This design was run with a modified .lib file in place of the original IHP SG13G2 PDK's. Gate delays, capacitances and power were changed (see the excerpt below), so these are not the results of the original IHP SG13G2. The PDK's .lef, .gds and wire RC files are unchanged.

**config.mk**
```make
export PLATFORM = ihp-sg13g2
export DESIGN_NAME = dbus_xbar
export DESIGN_NICKNAME = d
export VERILOG_FILES = /design/src/rtl/dbus_xbar.sv
export SDC_FILE = /design/constraint.sdc
export NUM_CORES = 1
export LEC_CHECK = 0
export BUFFER_PORTS_ARGS = -buffer_cell sg13g2_buf_1
export CELL_PAD_IN_SITES_DETAIL_PLACEMENT = 0
export CELL_PAD_IN_SITES_GLOBAL_PLACEMENT = 1
export CORE_ASPECT_RATIO = 1.25
export CORE_MARGIN = 20
export CORE_UTILIZATION = 40
export DETAILED_ROUTE_END_ITERATION = 12
export LIB_FILES = /design/modified/sg13g2_stdcell_typ_1p20V_25C.lib
export PLACE_DENSITY_LB_ADDON = 0.1
export SKIP_LAST_GASP = 1
export SYNTH_ARGS = -nofsm -noshare
export SYNTH_HDL_FRONTEND = slang
export SYNTH_SLANG_ARGS = --single-unit
```
**constraint.sdc**
```tcl
create_clock -name clk_i -period 3.7 [get_ports clk_i]
set_input_delay 0.185 -clock clk_i [delete_from_list [all_inputs] [get_ports clk_i]]
set_output_delay 0.185 -clock clk_i [all_outputs]
set_load 0.01 [all_outputs]
```
**src/rtl/dbus_xbar.sv**
```systemverilog
// dbus_xbar: NMASTERS x NTARGETS data-bus crossbar with mask/base decode, per-target round-robin
// arbitration and a registered one-cycle read-response route. Define DBUS_XBAR_DECERR_EN for decode-error responses.
module dbus_xbar #(
  parameter int NMASTERS = 4,
  parameter int NTARGETS = 4,
  parameter logic [32*NTARGETS-1:0] TGT_BASE = {32'h40001000, 32'h40000000, 32'h20000000, 32'h10000000},
  parameter logic [32*NTARGETS-1:0] TGT_MASK = {32'hFFFFF000, 32'hFFFFF000, 32'hFFFF0000, 32'hFFFFC000}
) (
  input  logic                     clk_i,
  input  logic                     rst_ni,
  input  logic [NMASTERS-1:0]      m_re_i,
  input  logic [NMASTERS-1:0]      m_we_i,
  input  logic [32*NMASTERS-1:0]   m_addr_i,
  input  logic [32*NMASTERS-1:0]   m_wdata_i,
  input  logic [4*NMASTERS-1:0]    m_wstrb_i,
  output logic [32*NMASTERS-1:0]   m_rdata_o,
  output logic [NMASTERS-1:0]      m_stall_o,
  output logic [NMASTERS-1:0]      m_err_o,
  output logic [NTARGETS-1:0]      t_re_o,
  output logic [NTARGETS-1:0]      t_we_o,
  output logic [32*NTARGETS-1:0]   t_addr_o,
  output logic [32*NTARGETS-1:0]   t_wdata_o,
  output logic [4*NTARGETS-1:0]    t_wstrb_o,
  input  logic [32*NTARGETS-1:0]   t_rdata_i,
  input  logic [NTARGETS-1:0]      t_stall_i
);

  localparam int MW = (NMASTERS > 1) ? $clog2(NMASTERS) : 1;
  localparam int TW = (NTARGETS > 1) ? $clog2(NTARGETS) : 1;
  localparam logic [MW-1:0] LAST_M = MW'(NMASTERS - 1);

  logic [NMASTERS-1:0] req;
  logic [NMASTERS-1:0] rd;
  logic [NMASTERS-1:0] routed;
  logic [NMASTERS-1:0] acc;
  logic [TW-1:0]       tsel [NMASTERS];
  logic [MW-1:0]       rr [NTARGETS];
  logic [NTARGETS-1:0] gnt;
  logic [NTARGETS-1:0] tacc;
  logic [MW-1:0]       gidx [NTARGETS];
  logic [NMASTERS-1:0] rvalid;
  logic [TW-1:0]       rtgt [NMASTERS];
`ifdef DBUS_XBAR_DECERR_EN
  logic [NMASTERS-1:0] mapped;
  logic [NMASTERS-1:0] err_acc;
  logic [NMASTERS-1:0] evalid;
  logic [NMASTERS-1:0] err_q;
`endif

  // Decode scans high-to-low so the lowest matching target wins; a miss falls back to the last target.
  always_comb begin
    for (int i = 0; i < NMASTERS; i++) begin
      req[i]  = m_re_i[i] | m_we_i[i];
      rd[i]   = m_re_i[i] & ~m_we_i[i];
      tsel[i] = TW'(NTARGETS - 1);
`ifdef DBUS_XBAR_DECERR_EN
      mapped[i] = 1'b0;
`endif
      for (int j = NTARGETS - 1; j >= 0; j--) begin
        if ((m_addr_i[32*i +: 32] & TGT_MASK[32*j +: 32]) == TGT_BASE[32*j +: 32]) begin
          tsel[i] = TW'(j);
`ifdef DBUS_XBAR_DECERR_EN
          mapped[i] = 1'b1;
`endif
        end
      end
`ifdef DBUS_XBAR_DECERR_EN
      routed[i]  = req[i] & mapped[i];
      err_acc[i] = rst_ni & req[i] & ~mapped[i];
`else
      routed[i]  = req[i];
`endif
    end
  end

  // Round-robin: first routed requester at or after rr[j], wrapping; nothing is granted during reset.
  always_comb begin
    int m;
    m = 0;
    for (int j = 0; j < NTARGETS; j++) begin
      gnt[j]  = 1'b0;
      gidx[j] = '0;
      for (int k = 0; k < NMASTERS; k++) begin
        m = int'(rr[j]) + k;
        if (m >= NMASTERS) m = m - NMASTERS;
        if (!gnt[j] && routed[m] && (int'(tsel[m]) == j)) begin
          gnt[j]  = 1'b1;
          gidx[j] = MW'(m);
        end
      end
      gnt[j]  = gnt[j] & rst_ni;
      tacc[j] = gnt[j] & ~t_stall_i[j];
    end
  end

  always_comb begin
    t_re_o    = '0;
    t_we_o    = '0;
    t_addr_o  = '0;
    t_wdata_o = '0;
    t_wstrb_o = '0;
    acc       = '0;
    for (int j = 0; j < NTARGETS; j++) begin
      if (gnt[j]) begin
        t_re_o[j]             = rd[gidx[j]];
        t_we_o[j]             = m_we_i[gidx[j]];
        t_addr_o[32*j +: 32]  = m_addr_i[32*gidx[j] +: 32];
        t_wdata_o[32*j +: 32] = m_wdata_i[32*gidx[j] +: 32];
        t_wstrb_o[4*j +: 4]   = m_wstrb_i[4*gidx[j] +: 4];
        if (tacc[j]) acc[gidx[j]] = 1'b1;
      end
    end
  end

  always_comb begin
    for (int i = 0; i < NMASTERS; i++) begin
`ifdef DBUS_XBAR_DECERR_EN
      m_stall_o[i] = rst_ni & req[i] & ~acc[i] & ~err_acc[i];
`else
      m_stall_o[i] = rst_ni & req[i] & ~acc[i];
`endif
    end
  end

  // Pointers advance past the accepted grantee; the response route remembers which target to read back from.
  always_ff @(posedge clk_i or negedge rst_ni) begin
    if (!rst_ni) begin
      for (int j = 0; j < NTARGETS; j++) rr[j] <= '0;
      for (int i = 0; i < NMASTERS; i++) rtgt[i] <= '0;
      rvalid <= '0;
    end else begin
      for (int j = 0; j < NTARGETS; j++) begin
        if (tacc[j]) rr[j] <= (gidx[j] == LAST_M) ? '0 : gidx[j] + 1'b1;
      end
      for (int i = 0; i < NMASTERS; i++) begin
        rvalid[i] <= acc[i] & rd[i];
        if (acc[i]) rtgt[i] <= tsel[i];
      end
    end
  end

`ifdef DBUS_XBAR_DECERR_EN
  // Unmapped accesses complete locally: reads get a poison word next cycle, the error flag sticks until reset.
  always_ff @(posedge clk_i or negedge rst_ni) begin
    if (!rst_ni) begin
      evalid <= '0;
      err_q  <= '0;
    end else begin
      evalid <= err_acc & rd;
      err_q  <= err_q | err_acc;
    end
  end

  assign m_err_o = err_q;
`else
  assign m_err_o = '0;
`endif

  always_comb begin
    for (int i = 0; i < NMASTERS; i++) begin
      m_rdata_o[32*i +: 32] = '0;
      if (rvalid[i]) begin
        m_rdata_o[32*i +: 32] = t_rdata_i[32*rtgt[i] +: 32];
      end
`ifdef DBUS_XBAR_DECERR_EN
      else if (evalid[i]) begin
        m_rdata_o[32*i +: 32] = 32'hDEADBEEF;
      end
`endif
    end
  end

endmodule

```
**ihp-sg13g2_excerpts/config.mk**
```make
# Excerpt of ihp-sg13g2/config.mk
# The design's config.mk overrides what is set with ?=.
export DONT_USE_CELLS += \
sg13g2_lgcp_1 \
sg13g2_sighold \
sg13g2_slgcp_1 \
sg13g2_dfrbp_2
export CORE_MARGIN ?= 17.5
export PLACE_DENSITY ?= 0.65
export MIN_ROUTING_LAYER    ?= Metal2
export MAX_ROUTING_LAYER    ?= Metal5
```
**ihp-sg13g2_excerpts/tech.lef**
```lef
# Excerpt of ihp-sg13g2/lef/sg13g2_tech.lef
LAYER Metal2
  TYPE ROUTING ;
  DIRECTION VERTICAL ;
  PITCH 0.48 ;
  WIDTH 0.20 ;
END Metal2
LAYER Metal3
  TYPE ROUTING ;
  DIRECTION HORIZONTAL ;
  PITCH 0.42 ;
  WIDTH 0.20 ;
END Metal3
LAYER Metal4
  TYPE ROUTING ;
  DIRECTION VERTICAL ;
  PITCH 0.48 ;
  WIDTH 0.20 ;
END Metal4
LAYER Metal5
  TYPE ROUTING ;
  DIRECTION HORIZONTAL ;
  PITCH 0.42 ;
  WIDTH 0.20 ;
END Metal5
# Excerpt of ihp-sg13g2/lef/sg13g2_stdcell.lef
SITE CoreSite
  CLASS CORE ;
  SIZE 0.48 BY 3.78 ;
END CoreSite
```
**ihp-sg13g2_excerpts/setRC.tcl**
```tcl
# Excerpt of ihp-sg13g2/setRC.tcl
# Resistance in kohm and capacitance in pF, per um of wire. Final timing uses extracted values instead.
set_layer_rc -layer Metal2 -resistance 2.53519E-03 -capacitance 1.69121E-04
set_layer_rc -layer Metal3 -resistance 1.54329E-03 -capacitance 1.82832E-04
set_layer_rc -layer Metal4 -resistance 6.31424E-04 -capacitance 1.66454E-04
set_layer_rc -layer Metal5 -resistance 6.84051E-04 -capacitance 8.57431E-05
set_wire_rc -signal -resistance 2.07259E-03 -capacitance 1.73072E-04
set_wire_rc -clock -resistance 2.48603E-03 -capacitance 1.44812E-04
```
**ihp-sg13g2_excerpts/modified/cells.lib**
```liberty
/* modified .lib (not the original values) */
/* An excerpt, not the whole library; the values are the modified ones that the flow read. Cells:
   for some kinds of gate, the type with the most total area after synthesis (run 1). It also covers
   part of the worst setup path after layout (run 1). Delay tables are given for some arcs of that
   path, cut to the rows and columns near its slews and loads. Of an arc's conditions, only those
   that set its delay on the path are kept. Further tables are examples, with their first few index
   points only. Other cells, attributes and tables are omitted. */
/* /design/modified/sg13g2_stdcell_typ_1p20V_25C.lib (modified) */
library (sg13g2_stdcell_typ_1p20V_25C) {
  delay_model : table_lookup;
  capacitive_load_unit (1,pf);
  leakage_power_unit : "1pW";
  time_unit : "1ns";
  voltage_unit : "1V";
  nom_voltage : 1.2;
  power_lut_template (POWER_7x7ds1) {
    variable_1 : input_transition_time;
    variable_2 : total_output_net_capacitance;
  }
  lu_table_template (TIMING_DELAY_7x7ds1) {
    variable_1 : input_net_transition;
    variable_2 : total_output_net_capacitance;
  }
  cell (sg13g2_a21oi_1) {
    area : 9.072;
    cell_leakage_power : 159.123;
    pin (Y) {
      direction : "output";
      function : "!((A1*A2)+B1)";
    }
    pin (A1) {
      direction : "input";
      capacitance : 0.00316462;
    }
    pin (A2) {
      direction : "input";
      capacitance : 0.00320196;
    }
    pin (B1) {
      direction : "input";
      capacitance : 0.0030222;
    }
  }
  cell (sg13g2_a221oi_1) {
    area : 14.5152;
    pin (Y) {
      direction : "output";
      function : "!((A1*A2)+(B1*B2)+C1)";
      timing () {
        related_pin : "A2";
        timing_sense : negative_unate;
        timing_type : combinational;
        when : "(A1 * B1 * !B2 * !C1)";
        cell_rise (TIMING_DELAY_7x7ds1) {
          index_1 ("0.0186, 0.0966");
          index_2 ("0.001, 0.0234, 0.039");
          values ( \
            "0.157766, 0.423311, 0.605827", \
            "0.198021, 0.465238, 0.648029" \
          );
        }
      }
    }
    pin (A1) {
      direction : "input";
      capacitance : 0.00311488;
    }
    pin (A2) {
      direction : "input";
      capacitance : 0.00315259;
    }
    pin (B1) {
      direction : "input";
      capacitance : 0.00307076;
    }
    pin (B2) {
      direction : "input";
      capacitance : 0.00317162;
    }
    pin (C1) {
      direction : "input";
      capacitance : 0.0029987;
    }
  }
  cell (sg13g2_and2_1) {
    area : 9.072;
    cell_leakage_power : 178.893;
    pin (X) {
      direction : "output";
      function : "(A*B)";
      internal_power () {
        related_pin : "B";
        rise_power (POWER_7x7ds1) {
          index_1 ("0.0186, 0.0966");
          index_2 ("0.001, 0.0234");
          values ( \
            "0.00810521, 0.00852266", \
            "0.00784949, 0.00822319" \
          );
        }
      }
    }
    pin (A) {
      direction : "input";
      capacitance : 0.00244086;
    }
    pin (B) {
      direction : "input";
      capacitance : 0.00243468;
    }
  }
  cell (sg13g2_and3_2) {
    area : 12.7008;
    pin (X) {
      direction : "output";
      function : "(A*B*C)";
      timing () {
        related_pin : "A";
        timing_sense : positive_unate;
        timing_type : combinational;
        cell_rise (TIMING_DELAY_7x7ds1) {
          index_1 ("0.0966, 0.174, 0.3294");
          index_2 ("0.001, 0.0468");
          values ( \
            "0.133484, 0.214699", \
            "0.158476, 0.241113", \
            "0.196666, 0.282714" \
          );
        }
      }
    }
    pin (A) {
      direction : "input";
      capacitance : 0.00245228;
    }
    pin (B) {
      direction : "input";
      capacitance : 0.002423;
    }
    pin (C) {
      direction : "input";
      capacitance : 0.00242673;
    }
  }
  cell (sg13g2_buf_1) {
    area : 7.2576;
    cell_leakage_power : 121.349;
    pin (X) {
      direction : "output";
      function : "A";
      timing () {
        related_pin : "A";
        timing_sense : positive_unate;
        timing_type : combinational;
        cell_fall (TIMING_DELAY_7x7ds1) {
          index_1 ("0.0186, 0.0966");
          index_2 ("0.001, 0.0234");
          values ( \
            "0.0569142, 0.116522", \
            "0.0923198, 0.153507" \
          );
        }
      }
      internal_power () {
        related_pin : "A";
        rise_power (POWER_7x7ds1) {
          index_1 ("0.0186, 0.0966, 0.174");
          index_2 ("0.001, 0.0234, 0.039");
          values ( \
            "0.00588585, 0.00630815, 0.00629731", \
            "0.00560634, 0.00595248, 0.00603159", \
            "0.00564547, 0.0058994, 0.00590828" \
          );
        }
      }
    }
    pin (A) {
      direction : "input";
      capacitance : 0.00162964;
    }
  }
  cell (sg13g2_dfrbpq_1) {
    area : 48.9888;
    cell_leakage_power : 357.361;
    pin (Q) {
      direction : "output";
      function : "IQ";
      timing () {
        related_pin : "CLK";
        timing_sense : non_unate;
        timing_type : rising_edge;
        cell_rise (TIMING_DELAY_7x7ds1) {
          index_1 ("0.0186, 0.0966");
          index_2 ("0.001, 0.0234");
          values ( \
            "0.251662, 0.356705", \
            "0.312152, 0.41812" \
          );
        }
      }
    }
    pin (CLK) {
      direction : "input";
      capacitance : 0.00204956;
    }
    pin (D) {
      direction : "input";
      capacitance : 0.00105052;
    }
    pin (RESET_B) {
      direction : "input";
      capacitance : 0.00376413;
    }
    ff (IQ,IQN) {
      clear : "RESET_B'";
      clocked_on : "CLK";
      next_state : "D";
    }
  }
  cell (sg13g2_inv_1) {
    area : 5.4432;
    cell_leakage_power : 78.754;
    pin (Y) {
      direction : "output";
      function : "!(A)";
      timing () {
        related_pin : "A";
        timing_sense : negative_unate;
        timing_type : combinational;
        cell_rise (TIMING_DELAY_7x7ds1) {
          index_1 ("0.0186, 0.0966, 0.174");
          index_2 ("0.001, 0.0234, 0.039");
          values ( \
            "0.0316696, 0.130741, 0.197331", \
            "0.0613434, 0.196164, 0.265407", \
            "0.0761673, 0.247986, 0.325305" \
          );
        }
      }
    }
    pin (A) {
      direction : "input";
      capacitance : 0.00203589;
    }
  }
  cell (sg13g2_mux4_1) {
    area : 38.1024;
    cell_leakage_power : 353.381;
    pin (X) {
      direction : "output";
      function : "(A0*(!S0*!S1))+(A1*(S0*!S1))+(A2*(!S0*S1))+(A3*(S0*S1))";
      timing () {
        related_pin : "S1";
        timing_sense : negative_unate;
        timing_type : combinational;
        when : "(A1 * !A3 * S0)";
        cell_fall (TIMING_DELAY_7x7ds1) {
          index_1 ("0.174, 0.3294");
          index_2 ("0.001, 0.0234");
          values ( \
            "0.170236, 0.251513", \
            "0.201193, 0.282538" \
          );
        }
      }
      internal_power () {
        related_pin : "S1";
        rise_power (POWER_7x7ds1) {
          index_1 ("0.0186, 0.0966");
          index_2 ("0.001, 0.0234");
          values ( \
            "0.00483371, 0.00502819", \
            "0.00502442, 0.00525998" \
          );
        }
      }
    }
    pin (A0) {
      direction : "input";
      capacitance : 0.0026711;
    }
    pin (A1) {
      direction : "input";
      capacitance : 0.00264935;
    }
    pin (A2) {
      direction : "input";
      capacitance : 0.00266981;
    }
    pin (A3) {
      direction : "input";
      capacitance : 0.0027291;
    }
    pin (S0) {
      direction : "input";
      capacitance : 0.00791883;
    }
    pin (S1) {
      direction : "input";
      capacitance : 0.00481733;
    }
  }
  cell (sg13g2_nand3_1) {
    area : 9.072;
    cell_leakage_power : 93.2877;
    pin (Y) {
      direction : "output";
      function : "!(A*B*C)";
      timing () {
        related_pin : "A";
        timing_sense : negative_unate;
        timing_type : combinational;
        cell_rise (TIMING_DELAY_7x7ds1) {
          index_1 ("0.0186, 0.0966, 0.174");
          index_2 ("0.001, 0.0234");
          values ( \
            "0.0299738, 0.104583", \
            "0.0576742, 0.154871", \
            "0.0714197, 0.194832" \
          );
        }
      }
    }
    pin (A) {
      direction : "input";
      capacitance : 0.00264939;
    }
    pin (B) {
      direction : "input";
      capacitance : 0.00276873;
    }
    pin (C) {
      direction : "input";
      capacitance : 0.00274084;
    }
  }
  cell (sg13g2_nor4_1) {
    area : 10.8864;
    pin (Y) {
      direction : "output";
      function : "!(A+B+C+D)";
      timing () {
        related_pin : "A";
        timing_sense : negative_unate;
        timing_type : combinational;
        cell_rise (TIMING_DELAY_7x7ds1) {
          index_1 ("0.0186, 0.0966");
          index_2 ("0.001, 0.0234");
          values ( \
            "0.147155, 0.485905", \
            "0.179274, 0.519015" \
          );
        }
      }
    }
    pin (A) {
      direction : "input";
      capacitance : 0.00277768;
    }
    pin (B) {
      direction : "input";
      capacitance : 0.00279279;
    }
    pin (C) {
      direction : "input";
      capacitance : 0.00276427;
    }
    pin (D) {
      direction : "input";
      capacitance : 0.00263431;
    }
  }
  cell (sg13g2_nor4_2) {
    area : 21.7728;
    cell_leakage_power : 161.623;
    pin (Y) {
      direction : "output";
      function : "!(A+B+C+D)";
    }
    pin (A) {
      direction : "input";
      capacitance : 0.00535576;
    }
    pin (B) {
      direction : "input";
      capacitance : 0.00531696;
    }
    pin (C) {
      direction : "input";
      capacitance : 0.00527502;
    }
    pin (D) {
      direction : "input";
      capacitance : 0.00514659;
    }
  }
  cell (sg13g2_o21ai_1) {
    area : 9.072;
    cell_leakage_power : 92.4472;
    pin (Y) {
      direction : "output";
      function : "!((A1+A2)*B1)";
      timing () {
        related_pin : "B1";
        timing_sense : negative_unate;
        timing_type : combinational;
        when : "(!A1 * A2)";
        cell_fall (TIMING_DELAY_7x7ds1) {
          index_1 ("0.0186, 0.0966, 0.174");
          index_2 ("0.001, 0.0234, 0.039");
          values ( \
            "0.0360284, 0.147997, 0.223828", \
            "0.0605561, 0.194588, 0.27156", \
            "0.0735807, 0.234416, 0.316611" \
          );
        }
      }
    }
    pin (A1) {
      direction : "input";
      capacitance : 0.00232637;
    }
    pin (A2) {
      direction : "input";
      capacitance : 0.00230501;
    }
    pin (B1) {
      direction : "input";
      capacitance : 0.00221464;
    }
  }
  cell (sg13g2_or2_1) {
    area : 9.072;
    cell_leakage_power : 81.5754;
    pin (X) {
      direction : "output";
      function : "(A+B)";
      timing () {
        related_pin : "A";
        timing_sense : positive_unate;
        timing_type : combinational;
        cell_rise (TIMING_DELAY_7x7ds1) {
          index_1 ("0.0186, 0.0966");
          index_2 ("0.001, 0.0234, 0.039");
          values ( \
            "0.0896231, 0.194522, 0.263581", \
            "0.148713, 0.254445, 0.323587" \
          );
        }
      }
    }
    pin (A) {
      direction : "input";
      capacitance : 0.00232062;
    }
    pin (B) {
      direction : "input";
      capacitance : 0.00215929;
    }
  }
  cell (sg13g2_tielo) {
    area : 7.2576;
    cell_leakage_power : 89.6644;
    pin (L_LO) {
      direction : "output";
      function : "0";
    }
  }
  cell (sg13g2_xnor2_1) {
    area : 14.5152;
    cell_leakage_power : 296.046;
    pin (Y) {
      direction : "output";
      function : "!(A^B)";
      timing () {
        related_pin : "A";
        timing_sense : non_unate;
        timing_type : combinational;
        cell_rise (TIMING_DELAY_7x7ds1) {
          index_1 ("0.0186, 0.0966, 0.174");
          index_2 ("0.001, 0.0234, 0.039");
          values ( \
            "0.0658193, 0.225562, 0.33438", \
            "0.0991447, 0.264485, 0.373744", \
            "0.119847, 0.298104, 0.408306" \
          );
        }
      }
    }
    pin (A) {
      direction : "input";
      capacitance : 0.00579044;
    }
    pin (B) {
      direction : "input";
      capacitance : 0.00524096;
    }
  }
}
```
# results with the modified .lib
# Word-level counts from Yosys, hierarchy flattened
# Index checks and enable logic that the tools add are counted.
[totals]
regBits = 20
word_cells = 464
[classes]
bitwise_logic = 59
n_reduce_logical = 48
n_addsub = 32
n_eq_ne = 28
magnitude_cmp = 56
shift = 16
mux = 216
[op_table]
columns = ["op", "n"]
rows = [
  ["variable part select 128 x 8 -> 32 bit", 12],
  ["2-to-1 mux 32 bit", 28],
  [">= comparator 32 x 3 -> 1 bit (second input constant)", 16],
  ["< comparator 32 x 4 -> 1 bit (second input constant)", 16],
  ["NOT 32 bit", 16],
  ["2-to-1 mux 2 bit", 60],
  ["== test 20 x 19 -> 1 bit (second input constant)", 4],
  ["== test 18 x 15 -> 1 bit (second input constant)", 4],
  ["2-to-1 mux 1 bit", 72],
  ["binary-select mux 2 bit (select 2 bit)", 16],
  ["== test 16 x 14 -> 1 bit (second input constant)", 4],
  ["variable part select 16 x 5 -> 4 bit", 4],
  ["binary-select mux 1 bit (select 2 bit)", 24],
  ["2-to-1 mux 4 bit", 12],
  ["subtractor 3 x 3 -> 4 bit (second input constant)", 12],
  [">= comparator 3 bit (second input constant)", 12],
  ["logical AND 1 bit", 32],
  ["adder 2 x 2 -> 3 bit (second input constant)", 8],
  ["AND 1 bit", 24],
  ["== test 2 bit (second input constant)", 12],
  ["subtractor 2 x 3 -> 4 bit (second input constant)", 4],
  ["adder 2 x 1 -> 3 bit (second input constant)", 4],
  [">= comparator 2 x 3 -> 1 bit (second input constant)", 4],
  ["logical NOT 1 bit", 12],
  ["9 further kinds", 43],
]

# Logic depth before layout (Yosys ltp)
# Gate-level depths: netlist (run 1).
[logic_depth]
word_depth = 39
mapped_depth = 16

# Least setup slack after synthesis (run 1)
# No wires, ideal clock.
[synth_timing]
kind = "in2out"
start = "in m_addr_i[29]"
end = "out t_addr_o[65]"
required_ps = 3515
cell_stages = 14
slack_ps = 1605
arrival_ps = 1910
path_cell_list = "buf_8 -> or3_1 -> buf_2 -> nor4_2 -> and2_1 -> buf_2 -> a221oi_1 -> o21ai_1 -> buf_4 -> nor2b_1 -> buf_8 -> buf_4 -> a22oi_1 -> a21oi_1"
[synth_between]
elab_chain_len = 24
elab_cells_between_ends = 43
[synth_rtl]
columns = ["item", "line_no", "rtl"]
rows = [
  ["start: declaration", "13", "input logic [32*NMASTERS-1:0] m_addr_i,"],
  ["== test 20 x 19 -> 1 bit", "60", "if ((m_addr_i[32*i +: 32] & TGT_MASK[32*j +: 32]) == TGT_BASE[32*j +: 32]) begin"],
  ["2-to-1 mux 1 bit", "60", ""],
  ["2-to-1 mux 2 bit", "60", ""],
  ["2-to-1 mux 2 bit *", "60", ""],
  ["binary-select mux 2 bit (select 2 bit)", "86", "if (!gnt[j] && routed[m] && (int'(tsel[m]) == j)) begin"],
  ["2-to-1 mux 2 bit (not written as such) (2 in series)", "86", ""],
  ["== test 2 bit", "86", ""],
  ["logical AND 1 bit", "86", ""],
  ["[... 5 more ...]", "-", ""],
  ["logical NOT 1 bit", "86", ""],
  ["logical AND 1 bit (2 in series)", "86", ""],
  ["2-to-1 mux 1 bit", "86", ""],
  ["logical NOT 1 bit", "86", ""],
  ["logical AND 1 bit (2 in series)", "86", ""],
  ["2-to-1 mux 2 bit or 2-to-1 mux 1 bit (tied branches)", "86", ""],
  ["variable part select 128 x 8 -> 32 bit or AND 1 bit (tied branches)", "107, 91", ""],
  ["2-to-1 mux 32 bit *", "104", "if (gnt[j]) begin"],
  ["end: declaration", "21", "output logic [32*NTARGETS-1:0] t_addr_o,"],
]
# Every way passes the cells marked *; elsewhere a longest branch is shown, timed or not.

# Worst setup path in the final report (run 1)
[layout_timing]
start = "in m_addr_i[115]"
end = "out t_addr_o[43]"
# Same word-level chain as after synthesis.

# The excerpt's cells in the synthesized netlist (run 1)
[synth_cell_usage]
columns = ["cell", "n", "area_um2"]
rows = [
  ["mux4_1", 301, 11468.8],
  ["buf_1", 471, 3418.3],
  ["and2_1", 360, 3265.9],
  ["dfrbpq_1", 20, 979.8],
  ["a21oi_1", 106, 961.6],
  ["nor4_2", 10, 217.7],
  ["o21ai_1", 21, 190.5],
  ["nand3_1", 19, 172.4],
  ["a221oi_1", 7, 101.6],
  ["or2_1", 9, 81.6],
  ["inv_1", 14, 76.2],
  ["nor4_1", 6, 65.3],
  ["xnor2_1", 3, 43.5],
  ["and3_2", 1, 12.7],
  ["tielo", 1, 7.3],
  ["types not in the excerpt (23)", 343, 3987.5],
  ["total", 1692, 25050.9],
]

# Slew, load and delay along the final worst setup path (run 1)
# Loads are pin plus wire capacitance. Wire resistance can move a delay away from a plain table lookup.
[layout_launch]
kind = "in2out"
input_arrival_ns = 0.1850
[layout_arcs]
columns = ["cell", "arc", "edge_in_out", "wire_delay_in_ns", "in_slew_ns", "fanout", "load_cap_pF", "cell_delay_ns", "t_out_ns"]
rows = [
  ["buf_1", "A to X", "fall to fall", 0.0000, 0.0001, 2, 0.0088, 0.0692, 0.2542],
  ["nor4_1", "A to Y", "fall to rise", 0.0000, 0.0386, 1, 0.0078, 0.2588, 0.5131],
  ["and3_2", "A to X", "rise to rise", 0.0001, 0.2358, 6, 0.0392, 0.2426, 0.7558],
  ["buf_1", "A to X", "rise to rise", 0.0018, 0.0990, 5, 0.0202, 0.1517, 0.9093],
  ["and2_1", "A to X", "rise to rise", 0.0001, 0.0976, 3, 0.0133, 0.1245, 1.0339],
  ["o21ai_1", "B1 to Y", "rise to fall", 0.0002, 0.0624, 1, 0.0049, 0.0716, 1.1056],
  ["a221oi_1", "A2 to Y", "fall to rise", 0.0000, 0.0867, 6, 0.0386, 0.6377, 1.7434],
  ["buf_2", "A to X", "rise to rise", 0.0003, 0.7059, 6, 0.0800, 0.3675, 2.1112],
  ["buf_1", "A to X", "rise to rise", 0.0012, 0.1865, 6, 0.0513, 0.2708, 2.3832],
  ["buf_1", "A to X", "rise to rise", 0.0013, 0.2310, 5, 0.0381, 0.2411, 2.6256],
  ["mux4_1", "S1 to X", "rise to fall", 0.0007, 0.1742, 1, 0.0057, 0.1874, 2.8138],
  ["and2_1", "B to X", "fall to fall", 0.0001, 0.0513, 1, 0.0028, 0.0738, 2.8877],
  ["buf_1", "A to X", "fall to fall", 0.0000, 0.0199, 1, 0.0233, 0.1166, 3.0043],
]
[layout_capture]
arrival_ns = 3.0048
required_ns = 3.5150
slack_ns = 0.5102

# results with the modified .lib
==> results of run 1 <==
## worst min-delay path, delay by kind of cell
family,cells,cell delay [ns]
buffers and inverters,1,0.06
and+or+nand+nor,2,0.15
## sequential cells by signal, indices dropped and copies added (netlist names)
| signal | count |
|---|---|
| rr | 8 |
| rtgt | 8 |
| rvalid | 4 |
## layout make-up
cell class	count	area [um2]
Timing Repair Buffer	985	7180
Clock buffer	5	118
Multi-Input combinational cell	1067	19000
Inverter	14	76.2
Sequential cell	20	980
Fill cell	3959	33900
Tie cell	55	399
## per-stage QoR
stage	total power [uW]	instances	setup WS [ns]	utilization (%)	area, um2
after floorplan	2520	1746	1.60	-	25400
after global placement	3110	2141	0.518	44.8	27700
after detailed placement	3100	2141	0.534	44.8	27700
after CTS	3260	2146	0.544	45.0	27800
after global routing	3440	2146	0.299	45.0	27800
final	3270	2146	0.510	45.0	27800
## layout by cell type (no fill, tap or decap), types with 10 or more instances in the layout
master / count
and2_1: 360
inv_1: 14
nand2b_1: 18
a21oi_1: 106
tielo: 55
nor4_2: 10
buf_2: 17
o21ai_1: 21
mux2_1: 17
mux4_1: 301
nor3_1: 10
dfrbpq_1: 20
nand3_1: 19
nand2_1: 21
buf_1: 968
nor2_1: 28
a22oi_1: 63
## layer usage
metal | share of wire (%) | vias to the layer above | global-route usage, %
Metal4 | 3.8 | 10 | 0.361
Metal1 | - | 6993 | -
Metal2 | 47 | 7159 | 33.4
Metal5 | 0.21 | - | 0.0861
Metal3 | 49 | 477 | 25.0
## cell families (layout without fill, tap and decap cells)
logic type	count (synthesis)	count (layout)
xor gates and xnor gates	3	3
buffers and inverters	604	1004
and+or+nand+nor	540	540
muxes	318	318
DFF	20	20
other	1	55
AOI/OAI and AO/OA	206	206
## worst paths after layout
| kind | start | cells past startpoint | to |
|---|---|---|---|
| min | m_re_i[1] | 3 | rvalid[1]$_DFF_PN0_ |
| min in group asynchronous | rst_ni | 1 | rr[1]$_DFFE_PN0P_ |
| max reg2reg | rr[3]$_DFFE_PN0P_ | 10 | rtgt[2]$_DFFE_PN0P_ |
| max | m_addr_i[115] | 13 | t_addr_o[43] |
| max in group asynchronous | rst_ni | 3 | rr[6]$_DFFE_PN0P_ |
| min reg2reg | rr[1]$_DFFE_PN0P_ | 2 | rr[1]$_DFFE_PN0P_ |
## power by group through the flow
stage	logic [uW]	clock network, uW	registers, uW
after CTS	2810	153	292
after detailed placement	2810	0	294
final	2830	151	291
after floorplan	2270	0	246
after global placement	2820	0	294
after global routing	2980	163	296
==> impl_metrics.ini, run 1 <==
[power]
powerDensity_nw_per_um2 = 118
p_comb_share_pct = 86.5
seqPwrFrac_pct = 8.9
p_leak_uw = 3.25
clkPwrFrac_pct = 4.6
switching_share_pct = 43.0
p_sw_uw = 1410
p_int_uw = 1860
peakVddDrop_v = 0.00571

[clocking]
numCtsBuffers = 5
clock_latency_ns = 0.15
cts.sinks = 20
cts_setup_buffers = 0
cts_hold_buf = 0
cts_tree = done
cts_max_path_buffers = 2
ctsResizeCount = 0
h-tree-depth = 2
cts_root_buf = buf_8
clk_pin_slew_ns = 0.03

[die]
core_area_um2 = 61700
dieHeight_um = 320
rows = 73
die_w_um = 264
dieArea_um2 = 84400
tap_cells = 0
ioPinCount = 830
initial_core_util_pct = 40.6

[drt]
via_per_inst = 6.82
dr_wl_metal4_um = 3740
wl_metal3_um = 48100
vias = 14600
drt_iter0_drc = 922
dr.pass1.iters = 5
drt_wl_total_um = 98000
drc_errors = 0
wire_per_inst_um = 45.7
ant_nets = 0
wl_metal2_um = 46000

[global_routing]
grt_use_total_pct = 14.5
overflow = 0
grt_pass1_vias = 15500
antenna_found_initial = 0
grt_pass1_wl_um = 136000
grt_max_degree = 9

[timing]
hold_viol = 0
relSlewSlack_pct = 71.8
drv_slew = 0
drv_fanout = 0
rsz0062_at_grt = no
setup-tns-final_ns = 0
fmax_mhz = 313
setup_viol = 0
fin_crit_sh_pct = 86.2
finalClockSkew_ns = 0.00378
hold_ws_ns = 0.321
worstMarginPinSlew_ns = 0.706
fin_crit_ns = 3.19

[yosys]
muxShareOfSynthArea_pct = 47.0
synth.top_cells.by_count = buf_1, and2_1, mux4_1
yosysTopAreaCell = mux4_1
synth_comb_area_leader = multiplexers
ys_ff_latch = 20
synth_compound_area_share_pct = 8.22
syn_inst = 1692
seq_area_frac_synth_pct = 3.91
yosys_most_used_dff = dfrbpq_1
yosys.area_share.simple_pct = 20.6
ys_types = 38
syn_area_um2 = 25100
synthTopCellsByArea = mux4_1, buf_1, and2_1, dfrbpq_1, a21oi_1
syn_avg_cell_area_um2 = 14.8
synth_xor_area_share_pct = 0.174
synth.top_cell.area_share_pct = 45.8
yosysMostFrequentCell = buf_1
synth_warnings = 1

[place]
port-buffer-count = 774
dp_hpwl_um = 87100
routabilityCongestion = 0.670

[flow_run]
drv_cap = 0

[min_path]
min_path_type = in -> reg

[setup_path]
max_stage_delay_ns = 0.64
start_kind = input port
crit_chain = buf_1, nor4_1, and3_2, buf_1, and2_1, o21ai_1, a221oi_1, buf_2, buf_1, buf_1, mux4_1, and2_1, buf_1
cp.required_ns = 3.51
crit_top_cell = buf_1
crit_type = in -> out
slowest_stage = a221oi_1
crit_buf_inv = 6
cp-end-kind = primary output
worst-path-max-fanout = 6
rrSetupSlack_ns = 1.39
arrival_ns = 3.00
cpLargestDelayFamily = buffers and inverters

[status]
status = finished clean

[layout]
drive_gt1_share_pct = 2.56
antenna_cells = 0
area_delta_synth_final_pct = 10.9
fin_nets = 2562
Power figures use the tool's default switching activity.
==> inputs of run 2 (changes only) <==
Settings changed: ABC_AREA set to 1, CORE_UTILIZATION 40 to 37, PLACE_DENSITY set to 0.9, PLACE_DENSITY_LB_ADDON 0.1 to unset.
# results with the modified .lib
==> run 2 against run 1 <==
Sequential share of layout area decreased by 0.57 points. Hold slack improved by 0.066 ns. Combinational power increased to 3.3 times the previous value. Non-clock buffer count increased by 185. Critical endpoint is now t_addr_o[12]. Largest cell class unchanged. Largest power group unchanged.
==> impl_metrics.ini, run 2 <==
[status]
status = finished clean

[global_routing]
grt_max_degree = 9
grt_use_total_pct = 15.7
grt_pass1_vias = 23800
grt_pass1_wl_um = 182000
antenna_found_initial = 0
overflow = 0

[yosys]
syn_area_um2 = 28600
yosysMostFrequentCell = nand2_1
synth_warnings = 1
seq_area_frac_synth_pct = 3.42
syn_inst = 3305
yosys_most_used_dff = dfrbpq_1
synth.top_cells.by_count = nand2_1, o21ai_1, nor2_1
yosysTopAreaCell = nand2_1
syn_avg_cell_area_um2 = 8.67
synthTopCellsByArea = nand2_1, o21ai_1, nand3_1, a21oi_1, nor2_1
synth.top_cell.area_share_pct = 16.2
ys_ff_latch = 20
ys_types = 31

[clocking]
cts_root_buf = buf_16
cts.sinks = 20
clk_pin_slew_ns = 0.02
cts_hold_buf = 0
cts_tree = done
cts_max_path_buffers = 2
h-tree-depth = 2
clock_latency_ns = 0.14
numCtsBuffers = 5

[layout]
reg.largest.list = rr (8), rtgt (8), rvalid (4)
fin_nets = 4456
layout_commonest_cell = buf_1
final_cell_mix = buf_1, nand2_1, o21ai_1
area_delta_synth_final_pct = 15.6
antenna_cells = 0
drive_gt1_share_pct = 5.05
fin_area_um2 = 33100

[drt]
ant_nets = 0
drt_iter0_drc = 2380
wire_per_inst_um = 31.6
via_per_inst = 6.32
drt_wl_total_um = 128000
drc_errors = 0
dr.pass1.iters = 5
vias = 25500

[timing]
fin_crit_sh_pct = 94.4
relSlewSlack_pct = 83.9
worstMarginPinSlew_ns = 0.404
finalClockSkew_ns = 0.000827
fin_crit_ns = 3.49
drv_slew = 0
drv_fanout = 0
setup_viol = 0
hold_viol = 0
fmax_mhz = 286
setup-tns-final_ns = 0
rsz0062_at_grt = no

[min_path]
min_path_cells = 3
min_path_type = in -> reg

[setup_path]
endpoint = t_addr_o[12]
timing.rr.start = rr[0]$_DFFE_PN0P_
cp.required_ns = 3.51
start_kind = input port
r2r.worst_path.cells = 16
r2r-end = rtgt[0]$_DFFE_PN0P_
worst-path-max-fanout = 8
crit_start = m_addr_i[113]
rrSetupSlack_ns = 0.86
cp-end-kind = primary output
crit_type = in -> out
arrival_ns = 3.31

[power]
p_sw_uw = 6600
seqPwrFrac_pct = 3.5
p_leak_uw = 3.98
p_int_uw = 3370
peakVddDrop_v = 0.0271
switching_share_pct = 66.2
powerDensity_nw_per_um2 = 301
p_comb_share_pct = 93.9
clkPwrFrac_pct = 2.6

[die]
die_w_um = 289
initial_core_util_pct = 37.6
dieArea_um2 = 101000
core_area_um2 = 76100
tap_cells = 0
ioPinCount = 830
rows = 81
dieHeight_um = 351

[place]
routabilityCongestion = 0.737
port-buffer-count = 774
place_area_um2 = 32900
dp_hpwl_um = 113000

[flow_run]
drv_cap = 0
-- run 2: final cells by class --
type / count / area [um2]
Multi-Input combinational cell: 2500 / 21400
Timing Repair Buffer: 1170 / 8540
Inverter: 290 / 1590
Clock buffer: 5 / 227
Tie cell: 55 / 399
Fill cell: 5465 / 43000
Sequential cell: 20 / 980
-- run 2: metrics by stage --
| stage | utilization (%) | total power [uW] | std cells | setup slack [ns] | hold WS (ns) |
|---|---|---|---|---|---|
| 2_1_floorplan | - | 6990 | 3359 | 1.52 | 0.341 |
| 3_3_place_gp | 43.2 | 9330 | 4035 | 0.425 | 0.435 |
| 3_5_place_dp | 43.2 | 9380 | 4035 | 0.371 | 0.445 |
| 4_1_cts | 43.5 | 9690 | 4040 | 0.364 | 0.379 |
| 5_1_grt | 43.5 | 10900 | 4040 | 0.00633 | 0.420 |
| 6_report | 43.5 | 9970 | 4040 | 0.208 | 0.387 |
-- run 2: what timing repair did --
action	4_1_cts	5_1_grt
gates resized for setup	0	1
setup buffers	0	0
endpoints found under the setup margin	0	2
-- run 2: worst min-delay path by stage --
stage | from | end | slack [ns]
finish | t_stall_i[0] | rr[6]$_DFFE_PN0P_ | 0.39
global route | t_stall_i[0] | rr[6]$_DFFE_PN0P_ | 0.42
CTS | t_stall_i[0] | rr[6]$_DFFE_PN0P_ | 0.38
detailed placement | rtgt[7]$_DFFE_PN0P_ | rtgt[7]$_DFFE_PN0P_ | 0.44
global placement | rtgt[1]$_DFFE_PN0P_ | rtgt[1]$_DFFE_PN0P_ | 0.43
floorplan | rst_ni | rr[0]$_DFFE_PN0P_ | 0.34
-- run 2: cells by family (layout without fill, tap and decap cells) --
group,Yosys count,in the layout,synth area share [%]
buffers and inverters,784,1465,21.9
DFF,20,20,3.42
other,1,55,0.0253
and+or+nand+nor,1637,1637,46.7
AOI/OAI and AO/OA,861,861,27.9
xor gates and xnor gates,2,2,0.101
-- run 2: critical path: stages --
cell and delay (ns):
buf_1 0.08, nor2_2 0.08, nand2_1 0.16, nor3_2 0.29, nand2_1 0.20, nor2_2 0.15, or2_1 0.19, inv_1 0.07
o21ai_1 0.13, nand2_1 0.08, nand2b_1 0.15, inv_1 0.17, nor2_1 0.32, buf_2 0.27, buf_1 0.24, a22oi_1 0.13
a21oi_1 0.23, buf_1 0.17
-- run 2: power groups by stage --
stage               clock network (uW)  logic, uW  registers (uW)
floorplan                            0       6690             304
global placement                     0       8980             345
detailed placement                   0       9040             346
CTS                                259       9080             345
global route                       268      10300             353
finish                             262       9370             345
-- run 2: per-layer routing --
| layer | part of all wire (%) | track usage [%] | routed length [um] |
|---|---|---|---|
| Metal5 | 0.76 | 0.141 | 966 |
| Metal4 | 9.4 | 1.35 | 12100 |
| Metal3 | 50 | 28.2 | 64200 |
| Metal2 | 40 | 33.9 | 50500 |
==> inputs of run 3 (changes only) <==
Settings changed: BUFFER_PORTS_ARGS -buffer_cell sg13g2_buf_1 to unset, CELL_PAD_IN_SITES_DETAIL_PLACEMENT 0 to unset, CELL_PAD_IN_SITES_GLOBAL_PLACEMENT 1 to unset, CORE_AREA set to 20 20 264 267, CORE_ASPECT_RATIO 1.25 to unset, CORE_MARGIN 20 to unset, CORE_UTILIZATION 37 to unset, DIE_AREA set to 0 0 284 287, DONT_BUFFER_PORTS set to 1, PLACE_DENSITY 0.9 to 0.62.
# results with the modified .lib
==> run 3 against run 2 <==
Flip-flop and latch count unchanged. Via count down 6.2%. Core utilization is 3.4 points higher. Final area decreased by 16%. Critical endpoint is now t_wdata_o[108].
==> impl_metrics.ini, run 3 (synthesized netlist as in run 2, its figures left out) <==
[setup_path]
r2r-end = rtgt[2]$_DFFE_PN0P_
arrival_ns = 3.35
cp-end-kind = primary output
rrSetupSlack_ns = 0.62
crit_start = m_addr_i[21]
cp.required_ns = 3.51
timing.rr.start = rr[0]$_DFFE_PN0P_
start_kind = input port
endpoint = t_wdata_o[108]
worst-path-max-fanout = 8
crit_type = in -> out
r2r.worst_path.cells = 13

[clocking]
h-tree-depth = 2
cts_root_buf = buf_8
cts_tree = done
cts.sinks = 20
numCtsBuffers = 5
clk_pin_slew_ns = 0.03
clock_latency_ns = 0.15
cts_max_path_buffers = 2
cts_hold_buf = 0

[min_path]
min_path_type = in -> async

[place]
routabilityCongestion = 0.750
port-buffer-count = 0
dpl_worst_slack_ns = 0.155
place_inst = 3284
dp_hpwl_um = 105000

[timing]
drv_fanout = 0
setup-tns-final_ns = 0
rsz0062_at_grt = no
setup_viol = 0
finalClockSkew_ns = 0.00250
worst_slack_ns = 0.167
fin_crit_ns = 3.53
fin_crit_sh_pct = 95.5
hold_viol = 0
fmax_mhz = 283
relSlewSlack_pct = 72.6
hold_ws_ns = 0.193
drv_slew = 0
worstMarginPinSlew_ns = 0.687

[drt]
ant_nets = 0
drc_errors = 0
dr_wl_metal4_um = 14300
wl_metal3_um = 57500
wire_per_inst_um = 36.8
drt_wl_total_um = 121000
dr.pass1.iters = 5
via_per_inst = 7.29
wl_metal2_um = 47800
drt_iter0_drc = 2937
vias = 24000

[layout]
antenna_cells = 0
seq_area_um2 = 980
reg.largest.list = rr (8), rtgt (8), rvalid (4)
drive_gt1_share_pct = 7.47
final_cell_mix = nand2_1, o21ai_1, nor2_1
postLayoutCoreUtil_pct = 46.9
multi_input_area_um2 = 21400
area_delta_synth_final_pct = -3.43
instances_no_fill = 3291
fillCellCount = 4073
layout_commonest_cell = nand2_1
fin_nets = 3707

[die]
rows = 64
dieArea_um2 = 81500
dieHeight_um = 287
core_area_um2 = 59000
initial_core_util_pct = 48.6
ioPinCount = 830
die_w_um = 284
tap_cells = 0

[global_routing]
grt_pass1_vias = 21300
grt_use_total_pct = 18.2
grt_max_degree = 31
grt_pass1_wl_um = 170000
overflow = 0
antenna_found_initial = 0

[power]
p_leak_uw = 2.89
peakVddDrop_v = 0.00833
powerDensity_nw_per_um2 = 342

[status]
status = finished clean

[flow_run]
drv_cap = 0
run 3: cell types whose count changed in the layout (fill, tap and decap cells not counted), sizes merged:
cell and change:
buf -749
run 3: metal layers:
layer / share of wire [%] / global-route usage [%]
Metal5: 1.4 / 0.324
Metal2: 39 / 40.3
Metal3: 47 / 31.3
Metal4: 12 / 2.08
run 3: how the worst min path moves through the flow:
stage          depth (start not counted)                   to   start  slack (ns)
6_report                               0    rr[5]$_DFFE_PN0P_  rst_ni        0.19
5_1_grt                                0    rr[4]$_DFFE_PN0P_  rst_ni        0.20
4_1_cts                                0  rvalid[0]$_DFF_PN0_  rst_ni        0.21
3_5_place_dp                           0  rvalid[0]$_DFF_PN0_  rst_ni        0.37
3_3_place_gp                           0  rvalid[2]$_DFF_PN0_  rst_ni        0.38
2_1_floorplan                          0    rr[0]$_DFFE_PN0P_  rst_ni        0.34
run 3: report_power, final:
part           internal (uW)  switching [uW]
combinational           2540            6420
clock                    102            52.6
sequential               295            48.8
run 3: cell type report:
type	count	area share, %
Timing Repair Buffer	421	11.5
Clock buffer	5	0.426
Multi-Input combinational cell	2500	77.4
Inverter	290	5.74
Sequential cell	20	3.54
Tie cell	55	1.44
run 3: critical path, stage by stage:
cell,delay (ns)
nor2_1,0.09
nand2_1,0.14
nor2_1,0.18
nand3_1,0.37
nand4_1,0.14
nand2_1,0.12
nand2_1,0.10
nand2_2,0.09
nor2_2,0.15
nand3_1,0.18
nand2_2,0.07
nand2_1,0.18
nor2_2,0.36
buf_1,0.27
buf_1,0.28
nand2_1,0.12
nand2_1,0.07
nor2_1,0.08
nor2_2,0.16
run 3: timing repair:
action                     CTS  global route
resized for setup            0             2
setup buffers                0             2
setup endpoints to repair    0            50
run 3: stage by stage:
| step | area [um2] | total power, uW |
|---|---|---|
| after global placement | 27500 | 8700 |
| after CTS | 27600 | 9070 |
| after detailed placement | 27500 | 8880 |
| final | 27700 | 9460 |
| after floorplan | 29000 | 6990 |
| after global routing | 27700 | 10200 |
